The PDK used here is ASAP7 with modified .lib files: the timing, capacitance and power values were changed, while the .lef, .gds and wire RC files are unchanged. All results below are for the modified .lib, and differ from what the original PDK gives.

[config.mk]
export PLATFORM = asap7
export DESIGN_NAME = matmul_addr_gen
export DESIGN_NICKNAME = d
export VERILOG_FILES = /design/src/rtl/matmul_pkg.sv /design/src/rtl/matmul_idx_counter.sv /design/src/rtl/matmul_addr_gen.sv
export SDC_FILE = /design/constraint.sdc
export NUM_CORES = 1
export LEC_CHECK = 0
export BC_NLDM_LIB_FILES = /design/modified/asap7sc7p5t_AO_RVT_FF_nldm_211120.lib /design/modified/asap7sc7p5t_INVBUF_RVT_FF_nldm_220122.lib /design/modified/asap7sc7p5t_OA_RVT_FF_nldm_211120.lib /design/modified/asap7sc7p5t_SIMPLE_RVT_FF_nldm_211120.lib /design/modified/asap7sc7p5t_SEQ_RVT_FF_nldm_220123.lib
export BUFFER_PORTS_ARGS = -buffer_cell BUFx4_ASAP7_75t_R
export CAP_MARGIN = 10
export CORE_MARGIN = 1
export CORE_UTILIZATION = 44
export CORNER = BC
export CTS_CLUSTER_DIAMETER = 10
export DETAILED_ROUTE_END_ITERATION = 7
export GPL_TIMING_DRIVEN = 0
export PLACE_DENSITY = 0.76
export SYNTH_ARGS = -nofsm -noshare
export SYNTH_HDL_FRONTEND = slang
export SYNTH_SLANG_ARGS = --single-unit
export TNS_END_PERCENT = 5
[constraint.sdc]
# times in ps, capacitances in fF
create_clock -name clk -period 709 [get_ports clk]
set_input_delay 35.45 -clock clk [delete_from_list [all_inputs] [get_ports clk]]
set_output_delay 35.45 -clock clk [all_outputs]
set_load 5 [all_outputs]
[src/rtl/matmul_pkg.sv]
// Shared definitions for the matrix-multiply address generator.
//   DEF_WORD_SIZE : default address / base register width
//   DEF_DIM_W     : default width of the matrix dimension and loop indices
//   state_e       : sequencer states
package matmul_pkg;

    localparam int unsigned DEF_WORD_SIZE = 16;
    localparam int unsigned DEF_DIM_W     = 8;

    typedef enum logic [1:0] {
        IDLE = 2'd0,
        RUN  = 2'd1,
        DONE = 2'd2
    } state_e;

endpackage

[src/rtl/matmul_idx_counter.sv]
// Loop index counter that wraps at a programmable limit.
// Ports:
//   clk, rst_n : clock, asynchronous active-low reset
//   clear      : force count to zero (wins over inc)
//   inc        : advance by one
//   limit      : wrap point; count runs 0 .. limit-1
//   count      : current index
//   wrap       : inc while count == limit-1 (count returns to zero)
module matmul_idx_counter
    import matmul_pkg::*;
#(
    parameter int unsigned DIM_W = DEF_DIM_W
) (
    input  logic             clk,
    input  logic             rst_n,
    input  logic             clear,
    input  logic             inc,
    input  logic [DIM_W-1:0] limit,
    output logic [DIM_W-1:0] count,
    output logic             wrap
);

    logic [DIM_W-1:0] count_q, count_d;

    assign wrap  = inc && (count_q == limit - DIM_W'(1));
    assign count = count_q;

    always_comb begin
        count_d = count_q;
        if (clear) begin
            count_d = '0;
        end else if (inc) begin
            count_d = wrap ? '0 : count_q + DIM_W'(1);
        end
    end

    always_ff @(posedge clk or negedge rst_n) begin
        if (!rst_n) begin
            count_q <= '0;
        end else begin
            count_q <= count_d;
        end
    end

endmodule

[src/rtl/matmul_addr_gen.sv]
// Address sequencer for C[i][j] += A[i][k] * B[k][j] over square NxN matrices.
// Emits one {A,B,C} address triple per beat (valid/ready) in i, j, k loop order
// (k innermost), with accumulator clear/last flags.
// Ports:
//   clk, rst_n            : clock, asynchronous active-low reset
//   start                 : start request, honoured only when idle
//   n_dim                 : matrix dimension N, latched on accepted start
//   base_a/base_b/base_c  : matrix base addresses, latched on accepted start
//   transpose_b           : (optional) B stored transposed, latched on start
//   addr_ready            : downstream accepts the current triple
//   addr_valid            : triple valid
//   addr_a/addr_b/addr_c  : base_a+i*N+k, base_b+k*N+j (or +j*N+k), base_c+i*N+j
//   mac_clear / mac_last  : k == 0 / k == N-1 while valid
//   busy                  : running or signalling done
//   done                  : one-cycle pulse after the final beat
// Build option: define MATMUL_ADDR_GEN_TRANSPOSE_B_EN to add the transpose_b port.
module matmul_addr_gen
    import matmul_pkg::*;
#(
    parameter int unsigned word_size = DEF_WORD_SIZE,
    parameter int unsigned DIM_W     = DEF_DIM_W
) (
    input  logic                 clk,
    input  logic                 rst_n,
    input  logic                 start,
    input  logic [DIM_W-1:0]     n_dim,
    input  logic [word_size-1:0] base_a,
    input  logic [word_size-1:0] base_b,
    input  logic [word_size-1:0] base_c,
`ifdef MATMUL_ADDR_GEN_TRANSPOSE_B_EN
    input  logic                 transpose_b,
`endif
    input  logic                 addr_ready,
    output logic                 addr_valid,
    output logic [word_size-1:0] addr_a,
    output logic [word_size-1:0] addr_b,
    output logic [word_size-1:0] addr_c,
    output logic                 mac_clear,
    output logic                 mac_last,
    output logic                 busy,
    output logic                 done
);

    state_e state_q, state_d;

    logic start_acc, beat;
    logic k_wrap, j_wrap, i_wrap;
    logic [DIM_W-1:0] k_cnt, j_cnt, i_cnt;

    logic [DIM_W-1:0]     n_q, n_d;
    logic [word_size-1:0] n_w;
    logic [word_size-1:0] base_b_q, base_b_d;
    // Row starts: a_row = base_a + i*N, c_row = base_c + i*N.
    logic [word_size-1:0] a_row_q, a_row_d, c_row_q, c_row_d;
    // Start of the current k-walk through B (k == 0 address for this j).
    logic [word_size-1:0] b_ref_q, b_ref_d;
    logic [word_size-1:0] addr_a_q, addr_a_d, addr_b_q, addr_b_d, addr_c_q, addr_c_d;
    // B strides: inner per k step, outer per j step.
    logic [word_size-1:0] b_step_inner, b_step_outer;

    assign n_w = word_size'(n_q);

`ifdef MATMUL_ADDR_GEN_TRANSPOSE_B_EN
    logic transpose_q, transpose_d;

    assign b_step_inner = transpose_q ? word_size'(1) : n_w;
    assign b_step_outer = transpose_q ? n_w : word_size'(1);
`else
    assign b_step_inner = n_w;
    assign b_step_outer = word_size'(1);
`endif

    assign start_acc  = (state_q == IDLE) && start;
    assign addr_valid = (state_q == RUN);
    assign beat       = addr_valid && addr_ready;
    assign busy       = (state_q != IDLE);
    assign done       = (state_q == DONE);

    // Flags are gated by valid so they read 0 in reset and between runs.
    assign mac_clear  = addr_valid && (k_cnt == '0);
    assign mac_last   = addr_valid && (k_cnt == n_q - DIM_W'(1));

    assign addr_a = addr_a_q;
    assign addr_b = addr_b_q;
    assign addr_c = addr_c_q;

    // Only the wrap of the outermost index matters; its count is not observed.
    logic unused_idx;
    assign unused_idx = ^{i_cnt, j_cnt};

    matmul_idx_counter #(
        .DIM_W (DIM_W)
    ) u_k_cnt (
        .clk   (clk),
        .rst_n (rst_n),
        .clear (start_acc),
        .inc   (beat),
        .limit (n_q),
        .count (k_cnt),
        .wrap  (k_wrap)
    );

    matmul_idx_counter #(
        .DIM_W (DIM_W)
    ) u_j_cnt (
        .clk   (clk),
        .rst_n (rst_n),
        .clear (start_acc),
        .inc   (k_wrap),
        .limit (n_q),
        .count (j_cnt),
        .wrap  (j_wrap)
    );

    matmul_idx_counter #(
        .DIM_W (DIM_W)
    ) u_i_cnt (
        .clk   (clk),
        .rst_n (rst_n),
        .clear (start_acc),
        .inc   (j_wrap),
        .limit (n_q),
        .count (i_cnt),
        .wrap  (i_wrap)
    );

    // Next-state logic.
    always_comb begin
        state_d = state_q;
        unique case (state_q)
            IDLE: begin
                if (start) begin
                    state_d = (n_dim == '0) ? DONE : RUN;
                end
            end
            RUN: begin
                // i wraps only on the beat at i == j == k == N-1.
                if (i_wrap) begin
                    state_d = DONE;
                end
            end
            DONE:    state_d = IDLE;
            default: state_d = IDLE;
        endcase
    end

    always_ff @(posedge clk or negedge rst_n) begin
        if (!rst_n) begin
            state_q <= IDLE;
        end else begin
            state_q <= state_d;
        end
    end

    // Incremental address update: only adds of 1 or N, never a multiply.
    always_comb begin
        n_d      = n_q;
        base_b_d = base_b_q;
        a_row_d  = a_row_q;
        c_row_d  = c_row_q;
        b_ref_d  = b_ref_q;
        addr_a_d = addr_a_q;
        addr_b_d = addr_b_q;
        addr_c_d = addr_c_q;
`ifdef MATMUL_ADDR_GEN_TRANSPOSE_B_EN
        transpose_d = transpose_q;
`endif
        if (start_acc) begin
            n_d      = n_dim;
            base_b_d = base_b;
            a_row_d  = base_a;
            c_row_d  = base_c;
            b_ref_d  = base_b;
            addr_a_d = base_a;
            addr_b_d = base_b;
            addr_c_d = base_c;
`ifdef MATMUL_ADDR_GEN_TRANSPOSE_B_EN
            transpose_d = transpose_b;
`endif
        end else if (beat) begin
            if (k_wrap && j_wrap) begin
                // Next row of A and C; B restarts at j == 0, k == 0.
                a_row_d  = a_row_q + n_w;
                c_row_d  = c_row_q + n_w;
                addr_a_d = a_row_q + n_w;
                addr_c_d = c_row_q + n_w;
                b_ref_d  = base_b_q;
                addr_b_d = base_b_q;
            end else if (k_wrap) begin
                // Next column of C; A rewinds to the row start.
                addr_a_d = a_row_q;
                addr_c_d = addr_c_q + word_size'(1);
                b_ref_d  = b_ref_q + b_step_outer;
                addr_b_d = b_ref_q + b_step_outer;
            end else begin
                addr_a_d = addr_a_q + word_size'(1);
                addr_b_d = addr_b_q + b_step_inner;
            end
        end
    end

    always_ff @(posedge clk or negedge rst_n) begin
        if (!rst_n) begin
            n_q      <= '0;
            base_b_q <= '0;
            a_row_q  <= '0;
            c_row_q  <= '0;
            b_ref_q  <= '0;
            addr_a_q <= '0;
            addr_b_q <= '0;
            addr_c_q <= '0;
`ifdef MATMUL_ADDR_GEN_TRANSPOSE_B_EN
            transpose_q <= 1'b0;
`endif
        end else begin
            n_q      <= n_d;
            base_b_q <= base_b_d;
            a_row_q  <= a_row_d;
            c_row_q  <= c_row_d;
            b_ref_q  <= b_ref_d;
            addr_a_q <= addr_a_d;
            addr_b_q <= addr_b_d;
            addr_c_q <= addr_c_d;
`ifdef MATMUL_ADDR_GEN_TRANSPOSE_B_EN
            transpose_q <= transpose_d;
`endif
        end
    end

endmodule

[asap7_excerpts/config.mk]
# Excerpt of asap7/config.mk
# A value set with ?= is a default, which the design's own settings replace.
export DONT_USE_CELLS          = *x1p*_ASAP7* *xp*_ASAP7*
export DONT_USE_CELLS          += SDF* ICG*
export IO_PLACER_H             ?= M4
export IO_PLACER_V             ?= M5
export MIN_ROUTING_LAYER       ?= M2
export MIN_CLK_ROUTING_LAYER   ?= M4
export MAX_ROUTING_LAYER       ?= M7
[asap7_excerpts/tech.lef]
# Excerpt of asap7/lef/asap7_tech_1x_201209.lef
LAYER M1
  TYPE ROUTING ;
  DIRECTION VERTICAL ;
  PITCH 0.036 ;
  WIDTH 0.018 ;
END M1
LAYER M2
  TYPE ROUTING ;
  DIRECTION HORIZONTAL ;
  WIDTH 0.018 ;
  PITCH 0.045 0.036 ;
END M2
LAYER M3
  TYPE ROUTING ;
  DIRECTION VERTICAL ;
  PITCH 0.036 ;
  WIDTH 0.018 ;
END M3
LAYER M4
  TYPE ROUTING ;
  DIRECTION HORIZONTAL ;
  PITCH 0.048 ;
  WIDTH 0.024 ;
END M4
LAYER M5
  TYPE ROUTING ;
  DIRECTION VERTICAL ;
  PITCH 0.048 ;
  WIDTH 0.024 ;
END M5
LAYER M6
  TYPE ROUTING ;
  DIRECTION HORIZONTAL ;
  PITCH 0.064 ;
  WIDTH 0.032 ;
END M6
LAYER M7
  TYPE ROUTING ;
  DIRECTION VERTICAL ;
  PITCH 0.064 ;
  WIDTH 0.032 ;
  TYPE ROUTING ;
  DIRECTION VERTICAL ;
END M7
# Excerpt of asap7/lef/asap7sc7p5t_28_R_1x_220121a.lef
SITE asap7sc7p5t
  CLASS CORE ;
  SIZE 0.054 BY 0.270 ;
END asap7sc7p5t
[asap7_excerpts/setRC.tcl]
# Excerpt of asap7/setRC.tcl
# kohm/um and fF/um, for estimates until the routed wires are extracted.
set_layer_rc -layer M2 -resistance 4.62311E-02 -capacitance 1.84542E-01
set_layer_rc -layer M3 -resistance 3.63251E-02 -capacitance 1.53955E-01
set_layer_rc -layer M4 -resistance 2.03083E-02 -capacitance 1.89434E-01
set_layer_rc -layer M5 -resistance 1.93005E-02 -capacitance 1.71593E-01
set_layer_rc -layer M6 -resistance 1.18619E-02 -capacitance 1.76146E-01
set_layer_rc -layer M7 -resistance 1.25311E-02 -capacitance 1.47030E-01
set_wire_rc -signal -resistance 3.23151E-02 -capacitance 1.73323E-01
set_wire_rc -clock -resistance 5.13971E-02 -capacitance 1.44549E-01
[asap7_excerpts/modified/cells.lib]
/* modified .lib (not the original values) */
/* Excerpt of the modified library that the flow read. It holds, for a selection of cell families,
   the type with the most total area after synthesis (run 1). Some cells of the worst setup path
   after layout (run 1) are included. Delay tables are given for some arcs of that path, cut to the
   rows and columns near its slews and loads. The other tables are samples, cut to their first index
   points. All files have the units and conditions of the first. Everything else is left out. */
/* /design/modified/asap7sc7p5t_AO_RVT_FF_nldm_211120.lib (modified) */
library (asap7sc7p5t_AO_RVT_FF_nldm_211120) {
  delay_model : table_lookup;
  capacitive_load_unit (1,ff);
  leakage_power_unit : "1pW";
  time_unit : "1ps";
  voltage_unit : "1V";
  nom_voltage : 0.77;
  lu_table_template (delay_template_7x7_x1) {
    variable_1 : input_net_transition;
    variable_2 : total_output_net_capacitance;
  }
  power_lut_template (power_template_7x7_x1) {
    variable_1 : input_transition_time;
    variable_2 : total_output_net_capacitance;
  }
  cell (AO21x1_ASAP7_75t_R) {
    area : 0.08748;
    leakage_power () {
      value : 89.3965;
    }
    pin (Y) {
      direction : output;
      function : "(A1 * A2) + (B)";
      max_capacitance : 46.08;
      internal_power () {
        related_pin : "B";
        when : "(!A1 * !A2)";
        rise_power (power_template_7x7_x1) {
          index_1 ("5, 10, 20");
          index_2 ("0.72, 1.44");
          values ( \
            "0.156949, 0.164333", \
            "0.149413, 0.155489", \
            "0.145001, 0.150508" \
          );
        }
      }
    }
    pin (A1) {
      direction : input;
      capacitance : 0.861811;
    }
    pin (A2) {
      direction : input;
      capacitance : 0.8815;
    }
    pin (B) {
      direction : input;
      capacitance : 0.881904;
    }
  }
  cell (AOI21x1_ASAP7_75t_R) {
    area : 0.11664;
    pin (Y) {
      direction : output;
      function : "(!A1 * !B) + (!A2 * !B)";
      max_capacitance : 23.04;
      timing () {
        related_pin : "A1";
        timing_sense : negative_unate;
        timing_type : combinational;
        cell_fall (delay_template_7x7_x1) {
          index_1 ("20, 40, 80, 160");
          index_2 ("0.36, 0.72, 1.44, 2.88");
          values ( \
            "10.4687, 11.8983, 14.4797, 18.7745", \
            "12.9982, 14.8767, 18.2718, 23.9506", \
            "16.2555, 18.6169, 23.0077, 30.2689", \
            "20.1139, 23.3299, 28.7861, 38.3521" \
          );
        }
      }
    }
    pin (A1) {
      direction : input;
      capacitance : 1.72331;
    }
    pin (A2) {
      direction : input;
      capacitance : 1.51478;
    }
    pin (B) {
      direction : input;
      capacitance : 1.72585;
    }
  }
}
/* /design/modified/asap7sc7p5t_INVBUF_RVT_FF_nldm_220122.lib (modified) */
library (asap7sc7p5t_INVBUF_RVT_FF_nldm_211120) {
  lu_table_template (delay_template_7x7_x1) {
    variable_1 : input_net_transition;
    variable_2 : total_output_net_capacitance;
  }
  cell (BUFx2_ASAP7_75t_R) {
    area : 0.0729;
    leakage_power () {
      value : 152.213;
    }
    pin (Y) {
      direction : output;
      function : "A";
      max_capacitance : 92.16;
      timing () {
        related_pin : "A";
        timing_sense : positive_unate;
        timing_type : combinational;
        cell_rise (delay_template_7x7_x1) {
          index_1 ("5, 10, 20, 40, 80");
          index_2 ("11.52, 23.04");
          values ( \
            "21.6055, 33.8094", \
            "22.8353, 35.0358", \
            "25.0007, 37.2099", \
            "28.0978, 40.3123", \
            "32.0622, 44.351" \
          );
        }
      }
    }
    pin (A) {
      direction : input;
      capacitance : 0.69245;
    }
  }
  cell (INVx1_ASAP7_75t_R) {
    area : 0.04374;
    leakage_power () {
      value : 64.5801;
    }
    pin (Y) {
      direction : output;
      function : "!A";
      max_capacitance : 46.08;
      timing () {
        related_pin : "A";
        timing_sense : negative_unate;
        timing_type : combinational;
        cell_rise (delay_template_7x7_x1) {
          index_1 ("5, 10");
          index_2 ("0.72, 1.44, 2.88");
          values ( \
            "4.06697, 5.61338, 8.64149", \
            "5.22433, 6.9302, 9.94468" \
          );
        }
      }
    }
    pin (A) {
      direction : input;
      capacitance : 0.950365;
    }
  }
}
/* /design/modified/asap7sc7p5t_OA_RVT_FF_nldm_211120.lib (modified) */
library (asap7sc7p5t_OA_RVT_FF_nldm_211120) {
  lu_table_template (delay_template_7x7_x1) {
    variable_1 : input_net_transition;
    variable_2 : total_output_net_capacitance;
  }
  cell (OA21x2_ASAP7_75t_R) {
    area : 0.10206;
    leakage_power () {
      value : 239.154;
    }
    pin (Y) {
      direction : output;
      function : "(A1 * B) + (A2 * B)";
      max_capacitance : 92.16;
      timing () {
        related_pin : "A1";
        timing_sense : positive_unate;
        timing_type : combinational;
        cell_rise (delay_template_7x7_x1) {
          index_1 ("5, 10");
          index_2 ("1.44, 2.88");
          values ( \
            "13.7287, 15.95", \
            "15.0115, 17.2333" \
          );
        }
      }
    }
    pin (A1) {
      direction : input;
      capacitance : 0.686376;
    }
    pin (A2) {
      direction : input;
      capacitance : 0.719824;
    }
    pin (B) {
      direction : input;
      capacitance : 0.706316;
    }
  }
}
/* /design/modified/asap7sc7p5t_SIMPLE_RVT_FF_nldm_211120.lib (modified) */
library (asap7sc7p5t_SIMPLE_RVT_FF_nldm_250407) {
  lu_table_template (delay_template_7x7) {
    variable_1 : input_net_transition;
    variable_2 : total_output_net_capacitance;
  }
  power_lut_template (power_template_7x7) {
    variable_1 : input_transition_time;
    variable_2 : total_output_net_capacitance;
  }
  cell (AND2x2_ASAP7_75t_R) {
    area : 0.08748;
    cell_leakage_power : 106.012;
    leakage_power () {
      value : 106.012;
    }
    pin (Y) {
      direction : output;
      function : "(A * B)";
      max_capacitance : 92.16;
    }
    pin (A) {
      direction : input;
      capacitance : 0.644701;
    }
    pin (B) {
      direction : input;
      capacitance : 0.657793;
    }
  }
  cell (AND5x2_ASAP7_75t_R) {
    area : 0.2916;
    pin (Y) {
      direction : output;
      function : "(A * B * C * D * E)";
      max_capacitance : 368.64;
      timing () {
        related_pin : "E";
        timing_sense : positive_unate;
        timing_type : combinational;
        cell_rise (delay_template_7x7) {
          index_1 ("10, 20, 40");
          index_2 ("11.52, 23.04, 46.08");
          values ( \
            "47.6401, 64.4463, 96.4111", \
            "48.9216, 65.7385, 97.7034", \
            "50.7721, 67.6141, 99.6037" \
          );
        }
      }
    }
    pin (A) {
      direction : input;
      capacitance : 1.23876;
    }
    pin (B) {
      direction : input;
      capacitance : 1.184;
    }
    pin (C) {
      direction : input;
      capacitance : 1.22024;
    }
    pin (D) {
      direction : input;
      capacitance : 1.18228;
    }
    pin (E) {
      direction : input;
      capacitance : 1.16892;
    }
  }
  cell (MAJx2_ASAP7_75t_R) {
    area : 0.13122;
    cell_leakage_power : 227.699;
    leakage_power () {
      value : 227.699;
    }
    pin (Y) {
      direction : output;
      function : "(A * B) + (A * C) + (B * C)";
      max_capacitance : 92.16;
      timing () {
        related_pin : "A";
        timing_sense : positive_unate;
        timing_type : combinational;
        cell_rise (delay_template_7x7) {
          index_1 ("5, 10");
          index_2 ("1.44, 2.88, 5.76");
          values ( \
            "14.9038, 17.2096, 21.1541", \
            "16.1991, 18.5013, 22.4363" \
          );
        }
      }
    }
    pin (A) {
      direction : input;
      capacitance : 0.719497;
    }
    pin (B) {
      direction : input;
      capacitance : 1.36326;
    }
    pin (C) {
      direction : input;
      capacitance : 1.174;
    }
  }
  cell (NAND2x1_ASAP7_75t_R) {
    area : 0.08748;
    cell_leakage_power : 97.1203;
    leakage_power () {
      value : 97.1203;
    }
    pin (Y) {
      direction : output;
      function : "(!A) + (!B)";
      max_capacitance : 46.08;
      timing () {
        related_pin : "B";
        timing_sense : negative_unate;
        timing_type : combinational;
        cell_rise (delay_template_7x7) {
          index_1 ("20, 40, 80");
          index_2 ("5.76, 11.52");
          values ( \
            "24.7682, 39.8965", \
            "31.5676, 46.7804", \
            "42.2865, 60.4581" \
          );
        }
      }
    }
    pin (A) {
      direction : input;
      capacitance : 1.14372;
    }
    pin (B) {
      direction : input;
      capacitance : 1.14538;
    }
  }
  cell (NOR2x1_ASAP7_75t_R) {
    area : 0.08748;
    cell_leakage_power : 59.6348;
    leakage_power () {
      value : 59.6348;
    }
    pin (Y) {
      direction : output;
      function : "(!A * !B)";
      max_capacitance : 46.08;
      timing () {
        related_pin : "A";
        timing_sense : negative_unate;
        timing_type : combinational;
        cell_rise (delay_template_7x7) {
          index_1 ("5, 10");
          index_2 ("0.72, 1.44");
          values ( \
            "9.12969, 11.6715", \
            "10.7696, 13.3926" \
          );
        }
      }
    }
    pin (A) {
      direction : input;
      capacitance : 1.13302;
    }
    pin (B) {
      direction : input;
      capacitance : 1.14836;
    }
  }
  cell (OR3x1_ASAP7_75t_R) {
    area : 0.08748;
    cell_leakage_power : 77.9032;
    leakage_power () {
      value : 77.9032;
    }
    pin (Y) {
      direction : output;
      function : "(A) + (B) + (C)";
      max_capacitance : 46.08;
    }
    pin (A) {
      direction : input;
      capacitance : 0.732138;
    }
    pin (B) {
      direction : input;
      capacitance : 0.686769;
    }
    pin (C) {
      direction : input;
      capacitance : 0.72382;
    }
  }
  cell (OR4x1_ASAP7_75t_R) {
    area : 0.10206;
    pin (Y) {
      direction : output;
      function : "(A) + (B) + (C) + (D)";
      max_capacitance : 46.08;
      timing () {
        related_pin : "B";
        timing_sense : positive_unate;
        timing_type : combinational;
        cell_fall (delay_template_7x7) {
          index_1 ("10, 20");
          index_2 ("5.76, 11.52");
          values ( \
            "56.2552, 76.0217", \
            "59.256, 79.0322" \
          );
        }
      }
    }
    pin (A) {
      direction : input;
      capacitance : 0.735762;
    }
    pin (B) {
      direction : input;
      capacitance : 0.687282;
    }
    pin (C) {
      direction : input;
      capacitance : 0.685814;
    }
    pin (D) {
      direction : input;
      capacitance : 0.706096;
    }
  }
  cell (TIEHIx1_ASAP7_75t_R) {
    area : 0.04374;
    cell_leakage_power : 1.41835;
    leakage_power () {
      value : 1.41835;
    }
    pin (H) {
      direction : output;
      function : "1";
    }
  }
  cell (XNOR2x2_ASAP7_75t_R) {
    area : 0.16038;
    cell_leakage_power : 311.817;
    leakage_power () {
      value : 311.817;
    }
    pin (Y) {
      direction : output;
      function : "(A * B) + (!A * !B)";
      max_capacitance : 92.16;
      timing () {
        related_pin : "A";
        timing_sense : non_unate;
        timing_type : combinational;
        cell_rise (delay_template_7x7) {
          index_1 ("5, 10, 20");
          index_2 ("1.44, 2.88");
          values ( \
            "21.7721, 24.1528", \
            "22.9852, 25.3717", \
            "25.1085, 27.4919" \
          );
        }
      }
      internal_power () {
        related_pin : "B";
        rise_power (power_template_7x7) {
          index_1 ("5, 10, 20");
          index_2 ("1.44, 2.88");
          values ( \
            "1.24282, 1.26244", \
            "1.23095, 1.24939", \
            "1.22375, 1.24256" \
          );
        }
      }
    }
    pin (A) {
      direction : input;
      capacitance : 1.5476;
    }
    pin (B) {
      direction : input;
      capacitance : 1.45051;
    }
  }
}
/* /design/modified/asap7sc7p5t_SEQ_RVT_FF_nldm_220123.lib (modified) */
library (asap7sc7p5t_SEQ_RVT_FF_nldm_220123) {
  lu_table_template (delay_template_7x7) {
    variable_1 : input_net_transition;
    variable_2 : total_output_net_capacitance;
  }
  power_lut_template (passive_power_template_7x1) {
    variable_1 : input_transition_time;
  }
  cell (DFFASRHQNx1_ASAP7_75t_R) {
    area : 0.37908;
    leakage_power () {
      value : 314.607;
    }
    pin (QN) {
      direction : output;
      function : "IQN";
      max_capacitance : 46.08;
      timing () {
        related_pin : "CLK";
        timing_sense : non_unate;
        timing_type : rising_edge;
        cell_rise (delay_template_7x7) {
          index_1 ("10, 20");
          index_2 ("0.72, 1.44");
          values ( \
            "31.921, 34.8608", \
            "34.1684, 37.1086" \
          );
        }
      }
    }
    pin (CLK) {
      direction : input;
      capacitance : 0.684287;
      internal_power () {
        when : "(!D * !RESETN * !SETN * !QN)";
        rise_power (passive_power_template_7x1) {
          index_1 ("5, 10");
          values ( \
            "0.28098, 0.276914" \
          );
        }
      }
    }
    pin (D) {
      direction : input;
      capacitance : 0.847863;
    }
    pin (RESETN) {
      direction : input;
      capacitance : 1.09196;
    }
    pin (SETN) {
      direction : input;
      capacitance : 1.58367;
    }
    ff (IQN,IQNN) {
      clear : "!SETN";
      clocked_on : "CLK";
      next_state : "!D";
      preset : "!RESETN";
    }
  }
}
Results with the modified .lib:
# == The excerpt's cells in the synthesized netlist (run 1) ==
# synth_cells_by_type
lib_cell,n,area_um2
DFFASRHQNx1,146,55.346
XNOR2x2,73,11.708
AO21x1,120,10.498
OR3x1,74,6.474
INVx1,145,6.342
BUFx2,85,6.196
AND2x2,47,4.112
NOR2x1,47,4.112
OA21x2,37,3.776
NAND2x1,42,3.674
OR4x1,26,2.654
AOI21x1,20,2.333
MAJx2,17,2.231
AND5x2,1,0.292
TIEHIx1,1,0.044
types not in the excerpt (28),315,41.232
all cells,1196,161.022

# == Cell delays on the worst setup path of the routed design (run 1) ==
# With extracted wires. A load is pins plus wire; the timer also models wire resistance, so a delay can differ from the table's value at that load.
# layout_path_start
kind,register -> register
launch_clock_arrival_ps,54.9
# layout_path_arcs
lib_cell,pins,edge_in_out,wire_delay_in_ps,input_slew_ps,load_fF,cell_delay_ps,out_arrival_ps
DFFASRHQNx1,CLK -> QN,rise -> rise,0.0,12.2,0.70,32.3,87.2
BUFx2,A -> Y,rise -> rise,0.0,10.8,12.61,22.4,109.7
AND5x2,E -> Y,rise -> rise,2.8,35.7,12.30,50.6,163.1
AOI21x1,A2 -> Y,rise -> fall,2.0,48.4,3.40,22.4,187.6
OR3x1,B -> Y,fall -> fall,0.2,33.2,2.66,43.4,231.2
AO21x1,A2 -> Y,fall -> fall,0.2,26.8,1.48,26.1,257.4
OR4x1,B -> Y,fall -> fall,0.0,13.9,6.74,59.6,317.0
NAND2x1,B -> Y,fall -> rise,2.4,59.3,10.57,49.2,368.7
BUFx2,A -> Y,rise -> rise,3.3,77.2,14.29,33.1,405.0
BUFx2,A -> Y,rise -> rise,3.0,40.8,19.53,32.7,440.8
AOI21x1,A1 -> Y,rise -> fall,8.7,59.3,1.03,18.4,467.8
# layout_capture
arrival_time_ps,467.9
required_ps,755.8
path_slack_ps,287.9

Results with the modified .lib:
==> implementation parameters, run 1 <==
Parameter                              Value

STA
  Setup TNS    0 ps
  Worst Tran Pin Value    ~220 ps
  Final setup margin    approximately 290 ps
  Number of pins with negative max-slew slack in the final report    0
  Achievable Freq    between 2 and 2.5 GHz
  Max-slew headroom    between 30% and 40%
  Final setup violation count    0
  Hold slack final    between 1 and 1.5 ps
  Period minus WS final    approximately 420 ps
  Worst clock skew    4.61 ps
  Final Hold Fails    0
  Final cycle utilization of the critical path    about three fifths
  Unrepaired setup endpoints after global routing    no

GRT
  Number of global-route vias before repair    11900
  Maximum number of pins on one net before global-route repair    60
  Wire length of the first global-routing pass    about 6900 µm
  Final global-route overflow total    0
  Overall routing resource usage    roughly an eighth

Synth
  Number of distinct standard cells referenced by the synthesized netlist    43
  Ys Warns    1
  Share of the yosys chip area belonging to registers    about a third
  Post-synth top flop    DFFASRHQNx1_ASAP7_75t_R
  Flip-flop and latch count after synthesis    approximately 150
  Largest area contributor in the netlist    DFFASRHQNx1_ASAP7_75t_R
  Async set-reset flop share out of synthesis    100%
  Fraction of synthesized cell area taken by the top area cell type    34.4%
  Post-Synthesis Mean Instance Area    about 0.13 µm²
  Cells taking the most area after synthesis    DFFASRHQNx1_ASAP7_75t_R 34%, XNOR2x2_ASAP7_75t_R 7.3%, AO21x1_ASAP7_75t_R 6.5%
  Synth Cell Area    between 150 and 200 µm²
  Number of instances in the synthesized netlist    about 1200
  Top post-synthesis cells by count    146 x DFFASRHQNx1_ASAP7_75t_R, 145 x INVx1_ASAP7_75t_R, 120 x AO21x1_ASAP7_75t_R
  Most numerous cell in the Yosys netlist    DFFASRHQNx1_ASAP7_75t_R

Cells and area
  Filler cell count    around 1900
  Final design instance area without fill    about 190 µm²
  Area grow syn2layout    16.9%
  Number of diodes added for antenna fixing    0
  Count of nets after finishing    approximately 1500
  Fraction of layout instances using a drive strength above 1    36.0%

Routing
  Total M4 wirelength after detailed routing    727 µm
  Routed via count    approximately 14000
  Average wire per cell in the routed design    ~2.9 µm
  Overall routed net length    about 4700 µm
  Via count normalized by instance count    8.29
  First-pass detailed-route iteration total    4
  M3 layer wire length in the routed design    between 2000 and 2500 µm
  Antenna violation net count after detailed routing    0
  Final routed DRC violation total    0
  Initial drt markers    between 400 and 500
  M2 Wirelength    between 1000 and 1500 µm

Pwr
  Static leakage    169 nW
  Worst voltage drop across the vdd grid    approximately 0.0036 V
  Power per unit of standard cell area    about 11000 nW/µm²
  Sum of internal, switching and leakage power    2.16 mW

Critical path
  Startpoint kind of the worst setup timing path    flip-flop
  Arr. time, crit path    between 400 and 500 ps
  Category of the worst setup path capture point    flip-flop
  Data required time at the worst endpoint    ~760 ps
  Setup CP Type    reg -> reg
  Largest driver fanout on the critical path    10

Clocking
  Clock edge transition at the registers on the reported setup and hold paths    ~12 ps
  Latest clock arrival within the worst-skew pair    approximately 57 ps
  H-tree depth    4
  Number of buffers added for setup after CTS    0
  CTS tree    built
  Cts bufs inserted    17
  Largest buffer count on any clock path    2
  Clock root cell    BUFx4_ASAP7_75t_R
  CTS sink count    around 150

Floorplan
  Core area    approximately 360 µm²
  Initial cell density of the core    roughly 45%
  Horizontal die dimension    ~21 µm
  Num ports    113
  Height of the die    approximately 21 µm
  Total Die Area    roughly 450 µm²
  Standard-cell rows    70

Place
  I/O Buffers    112
  Sum of net half-perimeters after detailed placement    between 3000 and 4000 µm
  Area after DPL    roughly 180 µm²
  Worst Setup Slack post-DPL    about 300 ps
  Placer's final routability congestion estimate    just over 0.6

Min path
  Kind of path behind the tightest hold check    in -> reg

Run
  Max capacitance violation total    0

Outcome
  Outcome    finished clean
per-stage QoR:
stage | instances | util [%]
2_1_floorplan | 1341 | -
3_3_place_gp | 1593 | 50.8
3_5_place_dp | 1595 | 50.9
4_1_cts | 1630 | 52.3
5_1_grt | 1630 | 52.3
6_report | 1630 | 52.3
layer usage:
| metal | vias up | share of wire [%] | GRT usage [%] |
|---|---|---|---|
| M1 | 4622 | - | - |
| M2 | 7349 | 32 | 28.6 |
| M3 | 1392 | 49 | 25.5 |
| M4 | 150 | 16 | 3.13 |
| M5 | 0 | 3.3 | 3.36 |
| M6 | 0 | 0 | 0 |
| M7 | - | 0 | 0 |
power by group:
group | internal [mW] | switching, mW
combinational | 0.689 | 0.661
clock | 0.133 | 0.160
sequential | 0.369 | 0.149
critical path, stage by stage, from the launching register on:
cell                     delay [ps]
DFFASRHQNx1_ASAP7_75t_R          32
BUFx2_ASAP7_75t_R                22
AND5x2_ASAP7_75t_R               51
AOI21x1_ASAP7_75t_R              22
OR3x1_ASAP7_75t_R                43
AO21x1_ASAP7_75t_R               26
OR4x1_ASAP7_75t_R                60
NAND2x1_ASAP7_75t_R              49
BUFx2_ASAP7_75t_R                33
BUFx2_ASAP7_75t_R                33
AOI21x1_ASAP7_75t_R              18
area by class of cell:
cell class | instances | area (µm²) | area share [%]
Multi-Input combinational cell | 818 | 93.0 | 49.4
Clock inverter | 11 | 0.758 | 0.403
Buffer | 86 | 6.28 | 3.34
Tap cell | 140 | 4.08 | 2.17
Clock buffer | 20 | 3.67 | 1.95
Inverter | 145 | 6.34 | 3.37
Sequential cell | 146 | 55.3 | 29.4
Timing Repair Buffer | 118 | 12.4 | 6.57
Tie cell | 146 | 6.39 | 3.39
state kept, by name (all words and copies together) (netlist names):
register	count
base_b_q	16
a_row_q	16
addr_a	16
n_q	8
u_i_cnt.count	8
c_row_q	16
u_k_cnt.count	8
state_q	2
addr_b	16
u_j_cnt.count	8
b_ref_q	16
addr_c	16
layout by cell type, fill, tap and decap left out, drive strengths merged, types with 5 or more instances in the layout:
master	Yosys	final
AND4	12	12
AOI22	11	11
AND2	47	47
NOR2	47	47
AO211	5	5
OR3	75	75
OR2	28	28
OAI22	8	8
AND3	37	37
INV	145	156
BUF	86	224
TIEHI	1	146
OA22	11	11
AO32	37	37
AO21	120	120
OA31	16	16
NAND3	5	5
NAND2	42	42
OAI21	25	25
OA211	29	29
AOI211	5	5
AND5	5	5
XOR2	25	25
MAJ	17	17
OA21	37	37
AOI21	20	20
FA	5	5
OR5	8	8
AO221	17	17
OA33	7	7
DFFASRHQN	146	146
AO22	10	10
OR4	27	27
XNOR2	73	73
timing repair:
item	4_1_cts	5_1_grt
hold endpoints to repair	34	0
hold buffers	4	0
gates resized for setup	0	0
final timing paths:
check | startpoint | to | slack, ps | depth (start not counted)
worst max-delay path | n_q[4] | b_ref_q[15] | 288 | 10
worst min-delay path | base_a[13] | addr_a[13] | 1 | 3
worst max register to register | n_q[4] | b_ref_q[15] | 288 | 10
worst min register to register | c_row_q[15] | c_row_q[15] | 35 | 1
max in group asynchronous | rst_n | c_row_q[15] | 589 | 5
min in group asynchronous | rst_n | addr_a[7] | 8 | 3
kinds of logic (layout without fill, tap and decap cells):
group / Yosys count / in the layout / synth area share [%]
buffers and inverters: 231 / 380 / 7.84
AND/OR/NAND/NOR: 335 / 335 / 19.2
other: 1 / 146 / 0.0272
XOR/XNOR: 98 / 98 / 9.76
AO/OA/AOI/OAI: 363 / 363 / 26.7
flip-flops: 146 / 146 / 34.4
adder cells (fa/ha/maj): 22 / 22 / 2.02
No activity file was read; power rests on OpenSTA's default activity.
==> run 2, diff against run 1 <==
==> constraint.sdc (replaced) <==
# times in ps, capacitances in fF
create_clock -name clk -period 425 [get_ports clk]
set_input_delay 21.25 -clock clk [delete_from_list [all_inputs] [get_ports clk]]
set_output_delay 21.25 -clock clk [all_outputs]
set_load 5 [all_outputs]
Results with the modified .lib:
==> run 2 against run 1 <==
Net effect:
- non-clock buffer count grew 38
- clock skew is 1.1 ps higher
- global-route usage is 0.058 points higher
- sequential power up 67%
- highest routed layer unchanged
- hold slack better by 1.2 ps
- total power grew 67%
- largest power group unchanged
- combinational power grew 67%
- clock power is 67% higher
==> implementation parameters, run 2 (synthesized netlist as in run 1, its figures left out) <==
Parameter                              Value

Outcome
  Outcome    finished clean

Clocking
  Latest clock arrival within the worst-skew pair    about 57 ps
  CTS sink count    around 150
  Clock edge transition at the registers on the reported setup and hold paths    around 13 ps
  Cts bufs inserted    17
  Largest buffer count on any clock path    2
  Clock root cell    BUFx4_ASAP7_75t_R
  Number of buffers added for setup after CTS    0
  H-tree depth    4
  CTS tree    built

STA
  Setup TNS    0 ps
  Max-slew headroom    a little over a quarter
  Achievable Freq    ~2.4 GHz
  Number of pins with negative max-slew slack in the final report    0
  Worst Tran Pin Value    approximately 230 ps
  Final Hold Fails    0
  Final setup margin    13.4 ps
  Unrepaired setup endpoints after global routing    no
  Final setup violation count    0
  Period minus WS final    a little over 400 ps
  Final cycle utilization of the critical path    a little over nine tenths
  Worst clock skew    ~5.7 ps

Place
  Sum of net half-perimeters after detailed placement    3500 µm
  I/O Buffers    112
  Placer's final routability congestion estimate    around 0.6
  Worst Setup Slack post-DPL    between 15 and 20 ps

Critical path
  Data required time at the worst endpoint    466 ps
  Startpoint kind of the worst setup timing path    flip-flop
  Arr. time, crit path    453 ps
  R2r worst-path depth    8
  Category of the worst setup path capture point    flip-flop
  Largest driver fanout on the critical path    7
  Setup CP Type    reg -> reg

Cells and area
  Number of diodes added for antenna fixing    0
  Count of nets after finishing    approximately 1600
  Filler cell count    between 1500 and 2000
  Most frequent cells in the layout    146 x DFFASRHQNx1_ASAP7_75t_R, 146 x TIEHIx1_ASAP7_75t_R, 145 x INVx1_ASAP7_75t_R
  Fraction of layout instances using a drive strength above 1    between 30 and 40%
  Area grow syn2layout    18.7%

Floorplan
  Horizontal die dimension    about 21 µm
  Initial cell density of the core    approximately 45%
  Core area    approximately 360 µm²
  Total Die Area    approximately 450 µm²
  Standard-cell rows    70
  Num ports    113
  Height of the die    between 20 and 25 µm

GRT
  Final global-route overflow total    0
  Number of global-route vias before repair    around 12000
  Maximum number of pins on one net before global-route repair    60
  Wire length of the first global-routing pass    6890 µm
  Overall routing resource usage    approximately an eighth

Routing
  Final routed DRC violation total    0
  Routed via count    between 10000 and 15000
  Average wire per cell in the routed design    about 2.8 µm
  Via count normalized by instance count    roughly 8.2
  Initial drt markers    ~290
  First-pass detailed-route iteration total    4
  Antenna violation net count after detailed routing    0
  Overall routed net length    approximately 4700 µm

Pwr
  Worst voltage drop across the vdd grid    about 0.006 V
  Static leakage    about 170 nW
  Power per unit of standard cell area    around 19000 nW/µm²

Min path
  Worst hold path stage count    3
  Kind of path behind the tightest hold check    in -> reg

Run
  Max capacitance violation total    0
-- run 2: changes by cell type in the layout (fill, tap and decap cells not counted) --
cell / previous run / this run
NAND2x1_ASAP7_75t_R: 42 / 41
BUFx2_ASAP7_75t_R: 90 / 128
NAND2x2_ASAP7_75t_R: 0 / 1
-- run 2: final timing paths --
check	startpoint	end	slack, ps
min in group asynchronous	rst_n	a_row_q[8]	5
worst min register to register	c_row_q[15]	c_row_q[15]	35
worst max-delay path	addr_c[0]	addr_c[15]	13
max in group asynchronous	rst_n	c_row_q[15]	341
worst min-delay path	base_c[14]	c_row_q[14]	2
worst max register to register	addr_c[0]	addr_c[15]	13
-- run 2: timing repair --
| action | 4_1_cts | 5_1_grt |
|---|---|---|
| endpoints found under the hold margin | 68 | 0 |
| hold buffers | 42 | 0 |
| endpoints found under the setup margin | 0 | 5 |
| gates resized for setup | 0 | 1 |
-- run 2: metal layers --
metal / share of wire, % / global-route usage, % / vias to the layer above / wire [µm]
M5: 3.2 / 3.37 / 0 / 149
M6: 0 / 0 / 0 / 0
M4: 15 / 3.05 / 147 / 710
M1: - / - / 4698 / -
M2: 33 / 28.9 / 7488 / 1530
M3: 49 / 25.6 / 1375 / 2310
M7: 0 / 0 / - / 0
-- run 2: where the power goes --
part / switching, mW / total (mW) / internal, mW
Combinational: 1.11 / 2.26 / 1.15
Clock: 0.270 / 0.492 / 0.222
Sequential: 0.248 / 0.863 / 0.615
-- run 2: worst max-delay path: stages (launching register included) --
cell	delay [ps]
DFFASRHQNx1_ASAP7_75t_R	47
OR5x2_ASAP7_75t_R	67
OR4x2_ASAP7_75t_R	63
OR5x1_ASAP7_75t_R	68
OR3x2_ASAP7_75t_R	53
OR3x1_ASAP7_75t_R	34
AO21x1_ASAP7_75t_R	23
AO21x1_ASAP7_75t_R	23
NAND3x1_ASAP7_75t_R	13
-- run 2: per-stage QoR --
stage	utilization, %	hold slack, ps	cell area, µm²	std cells	power (mW)
2_1_floorplan	-	7.22	167	1341	2.75
3_3_place_gp	50.8	34.6	183	1593	3.08
3_5_place_dp	50.9	30.7	184	1595	3.10
4_1_cts	53.0	0.168	191	1668	3.60
5_1_grt	53.0	0.361	191	1668	3.70
6_report	53.0	2.49	191	1668	3.62
-- run 2: cell type report --
| cell class | instances | area [µm²] | share of cell area, % |
|---|---|---|---|
| Buffer | 86 | 6.28 | 3.29 |
| Clock buffer | 20 | 3.67 | 1.92 |
| Clock inverter | 11 | 0.758 | 0.397 |
| Inverter | 145 | 6.34 | 3.32 |
| Multi-Input combinational cell | 818 | 93.1 | 48.7 |
| Sequential cell | 146 | 55.3 | 29.0 |
| Tap cell | 140 | 4.08 | 2.14 |
| Tie cell | 146 | 6.39 | 3.34 |
| Timing Repair Buffer | 156 | 15.1 | 7.92 |
==> run 3, diff against run 2 <==
--- a/config.mk
+++ b/config.mk
@@ -5,6 +5,7 @@
 export SDC_FILE = /design/constraint.sdc
 export NUM_CORES = 1
 export LEC_CHECK = 0
+export ABC_AREA = 1
 export BC_NLDM_LIB_FILES = /design/modified/asap7sc7p5t_AO_RVT_FF_nldm_211120.lib /design/modified/asap7sc7p5t_INVBUF_RVT_FF_nldm_220122.lib /design/modified/asap7sc7p5t_OA_RVT_FF_nldm_211120.lib /design/modified/asap7sc7p5t_SIMPLE_RVT_FF_nldm_211120.lib /design/modified/asap7sc7p5t_SEQ_RVT_FF_nldm_220123.lib
 export BUFFER_PORTS_ARGS = -buffer_cell BUFx4_ASAP7_75t_R
 export CAP_MARGIN = 10
@@ -12,9 +13,11 @@
 export CORE_UTILIZATION = 44
 export CORNER = BC
 export CTS_CLUSTER_DIAMETER = 10
+export CTS_CLUSTER_SIZE = 8
 export DETAILED_ROUTE_END_ITERATION = 7
 export GPL_TIMING_DRIVEN = 0
 export PLACE_DENSITY = 0.76
+export SKIP_CTS_REPAIR_TIMING = 1
 export SYNTH_ARGS = -nofsm -noshare
 export SYNTH_HDL_FRONTEND = slang
 export SYNTH_SLANG_ARGS = --single-unit
Results with the modified .lib:
==> run 3 against run 2 <==
Net effect:
- synthesized cell count up 23%
- critical path depth up 10
- design area up 9.4%
- via count down 0.74%
- register-to-register slack better by 52 ps
- critical path type unchanged
- count of clock-buffer cells in the layout up 1
- sequential share of layout area down 2.5 points
==> implementation parameters, run 3 <==
Parameter                              Value

Critical path
  Cell type of the slowest stage on the worst timing path    DFFASRHQNx1_ASAP7_75t_R
  Cells along the critical path    BUFx3, BUFx2, NOR2x1, FAx1, AO21x1, INVx1, OAI21x1, INVx1, NAND2x1, OAI21x1, NAND2x1, INVx1, NAND2x1, INVx1, NAND2x1, NAND2x1, AND3x1, OR2x2
  Setup CP Type    reg -> reg
  Startpoint kind of the worst setup timing path    flip-flop
  Worst reg2reg path startpoint    n_q[0]
  Data required time at the worst endpoint    approximately 470 ps
  CP most frequent cell    NAND2x1_ASAP7_75t_R
  Reg2Reg Capture Point    a_row_q[15]
  Category of the worst setup path capture point    flip-flop
  Peak per-stage delay on the critical path    between 30 and 40 ps
  Worst R2R Setup Slack    66 ps
  Largest driver fanout on the critical path    10
  R2r worst-path depth    18
  Arr. time, crit path    about 400 ps

Routing
  Routed via count    13600
  Initial drt markers    197
  First-pass detailed-route iteration total    4
  Average wire per cell in the routed design    roughly 2.2 µm
  Final routed DRC violation total    0
  Overall routed net length    4330 µm
  Via count normalized by instance count    a little under 7
  Antenna violation net count after detailed routing    0

STA
  Setup TNS    0 ps
  Number of pins with negative max-slew slack in the final report    0
  Max-slew headroom    approximately 47%
  Unrepaired setup endpoints after global routing    no
  Achievable Freq    around 2.8 GHz
  Hold slack final    roughly 1.2 ps
  Final Hold Fails    0
  Final setup violation count    0
  Final cycle utilization of the critical path    between 80% and 90%
  Worst clock skew    around 5.6 ps
  Worst Tran Pin Value    approximately 170 ps
  Period minus WS final    between 300 and 400 ps

Clocking
  Cts bufs inserted    17
  Latest clock arrival within the worst-skew pair    56 ps
  H-tree depth    4
  Clock edge transition at the registers on the reported setup and hold paths    13 ps
  CTS sink count    approximately 150
  Largest buffer count on any clock path    2
  Clock root cell    BUFx4_ASAP7_75t_R
  CTS tree    built

Place
  Placed Cells incl. Taps    about 1900
  I/O Buffers    112
  Placer's final routability congestion estimate    0.587
  Sum of net half-perimeters after detailed placement    about 3400 µm
  Area after DPL    200 µm²

Outcome
  Outcome    finished clean

Synth
  Top post-synthesis cells by count    331 x INVx1_ASAP7_75t_R, 258 x NAND2x1_ASAP7_75t_R, 204 x OAI21x1_ASAP7_75t_R
  Share of the yosys chip area belonging to registers    between 30% and 40%
  Flip-flop and latch count after synthesis    146
  Post-Synthesis Mean Instance Area    approximately 0.12 µm²
  Fraction of synthesized cell area taken by the top area cell type    a little under a third
  Largest area contributor in the netlist    DFFASRHQNx1_ASAP7_75t_R
  Ys Warns    1
  Post-synth top flop    DFFASRHQNx1_ASAP7_75t_R
  Number of distinct standard cells referenced by the synthesized netlist    37
  Most numerous cell in the Yosys netlist    INVx1_ASAP7_75t_R
  Cells taking the most area after synthesis    DFFASRHQNx1_ASAP7_75t_R 31%, OAI21x1_ASAP7_75t_R 13%, NAND2x1_ASAP7_75t_R 13%
  Number of instances in the synthesized netlist    ~1500
  Synth Cell Area    178 µm²
  Async set-reset flop share out of synthesis    100%

Min path
  Worst Hold Launch    base_b[13]
  Worst hold path stage count    3
  Hold worst-path end    base_b_q[13]
  Kind of path behind the tightest hold check    in -> reg

Cells and area
  Final design instance area without fill    around 210 µm²
  Most common cell after layout, fill and taps aside    INVx1_ASAP7_75t_R
  Area grow syn2layout    17.6%
  Non-Filler Instances    roughly 2000
  Number of diodes added for antenna fixing    0
  Count of nets after finishing    approximately 1900
  Most frequent cells in the layout    331 x INVx1_ASAP7_75t_R, 258 x NAND2x1_ASAP7_75t_R, 204 x OAI21x1_ASAP7_75t_R
  Fraction of layout instances using a drive strength above 1    24.9%

Pwr
  Power per unit of standard cell area    ~25000 nW/µm²
  Worst voltage drop across the vdd grid    between 0.006 and 0.007 V
  Static leakage    196 nW

GRT
  Wire length of the first global-routing pass    6550 µm
  Maximum number of pins on one net before global-route repair    64
  Overall routing resource usage    between 10 and 15%
  Final global-route overflow total    0
  Number of global-route vias before repair    between 10000 and 15000

Floorplan
  Horizontal die dimension    between 20 and 25 µm
  Total Die Area    slightly below 500 µm²
  Core area    400 µm²
  Num ports    about 110
  Height of the die    22.1 µm
  Standard-cell rows    74
  Initial cell density of the core    between 40% and 50%

Run
  Max capacitance violation total    0
-- run 3: changes by cell type in the layout (fill, tap and decap cells not counted), sizes merged, moves of 33 or more --
cell	delta
XNOR2	-58
NAND2	+223
OAI21	+179
OR3	-74
AO21	-35
XOR2	+75
AO32	-36
OAI22	+33
INV	+191
-- run 3: area by class of cell --
cell class	instances	area, µm²
Inverter	336	14.8
Tie cell	146	6.39
Sequential cell	146	55.3
Clock buffer	21	3.75
Buffer	62	5.13
Fill cell	2091	191
Tap cell	148	4.32
Clock inverter	11	0.948
Timing Repair Buffer	167	15.9
Multi-Input combinational cell	929	102
-- run 3: worst max-delay path, delay by kind of cell, from the launching register on --
kind | cells | cell delay [ps]
compound gates | 3 | 59
simple gates | 8 | 133
flops | 1 | 33
fa+ha+maj | 1 | 29
buf+inv | 6 | 84
-- run 3: layer usage --
metal  wire, µm  part of all wire [%]  up-vias  track usage [%]
M1            -                     -     5056                -
M2         1560                    36     7502             25.6
M3         2160                    50      934             22.0
M4          485                    11      112             2.35
M5          114                   2.6        2             2.50
M6            1                 0.023        0                0
M7            0                     0        -            0.197
-- run 3: cells by family (layout without fill, tap and decap cells) --
| logic type | Yosys count | count (layout) | synth area share [%] |
|---|---|---|---|
| simple gates | 444 | 444 | 23.4 |
| buf+inv | 398 | 597 | 11.2 |
| compound gates | 357 | 357 | 22.7 |
| flops | 146 | 146 | 31.1 |
| xor+xnor | 115 | 115 | 10.4 |
| fa+ha+maj | 13 | 13 | 1.16 |
| other cells | 1 | 146 | 0.0246 |
-- run 3: power by group --
part / switching (mW) / total (mW) / leakage [nW] / internal, mW
logic: 2.17 / 3.67 / 161 / 1.50
registers: 0.274 / 0.968 / 27.9 / 0.694
clock network: 0.288 / 0.517 / 7.46 / 0.229
total: 2.74 / 5.15 / 196 / 2.42
-- run 3: how the worst max path moves through the flow --
stage                       from          end  slack, ps  cells past startpoint
after floorplan           n_q[0]  a_row_q[15]        104                     18
after global placement    n_q[0]  a_row_q[15]         74                     18
after detailed placement  n_q[0]  a_row_q[15]         71                     18
after CTS                 n_q[0]  a_row_q[15]         71                     18
after global routing      n_q[0]  a_row_q[15]         54                     17
final                     n_q[0]  a_row_q[15]         66                     18
-- run 3: stage by stage --
step / setup WS [ps] / power, mW / utilization (%)
2_1_floorplan: 104 / 4.13 / -
3_3_place_gp: 74.3 / 4.58 / 49.9
3_5_place_dp: 71.2 / 4.61 / 50.1
4_1_cts: 71.3 / 5.14 / 51.2
5_1_grt: 53.9 / 5.32 / 52.2
6_report: 65.7 / 5.15 / 52.2
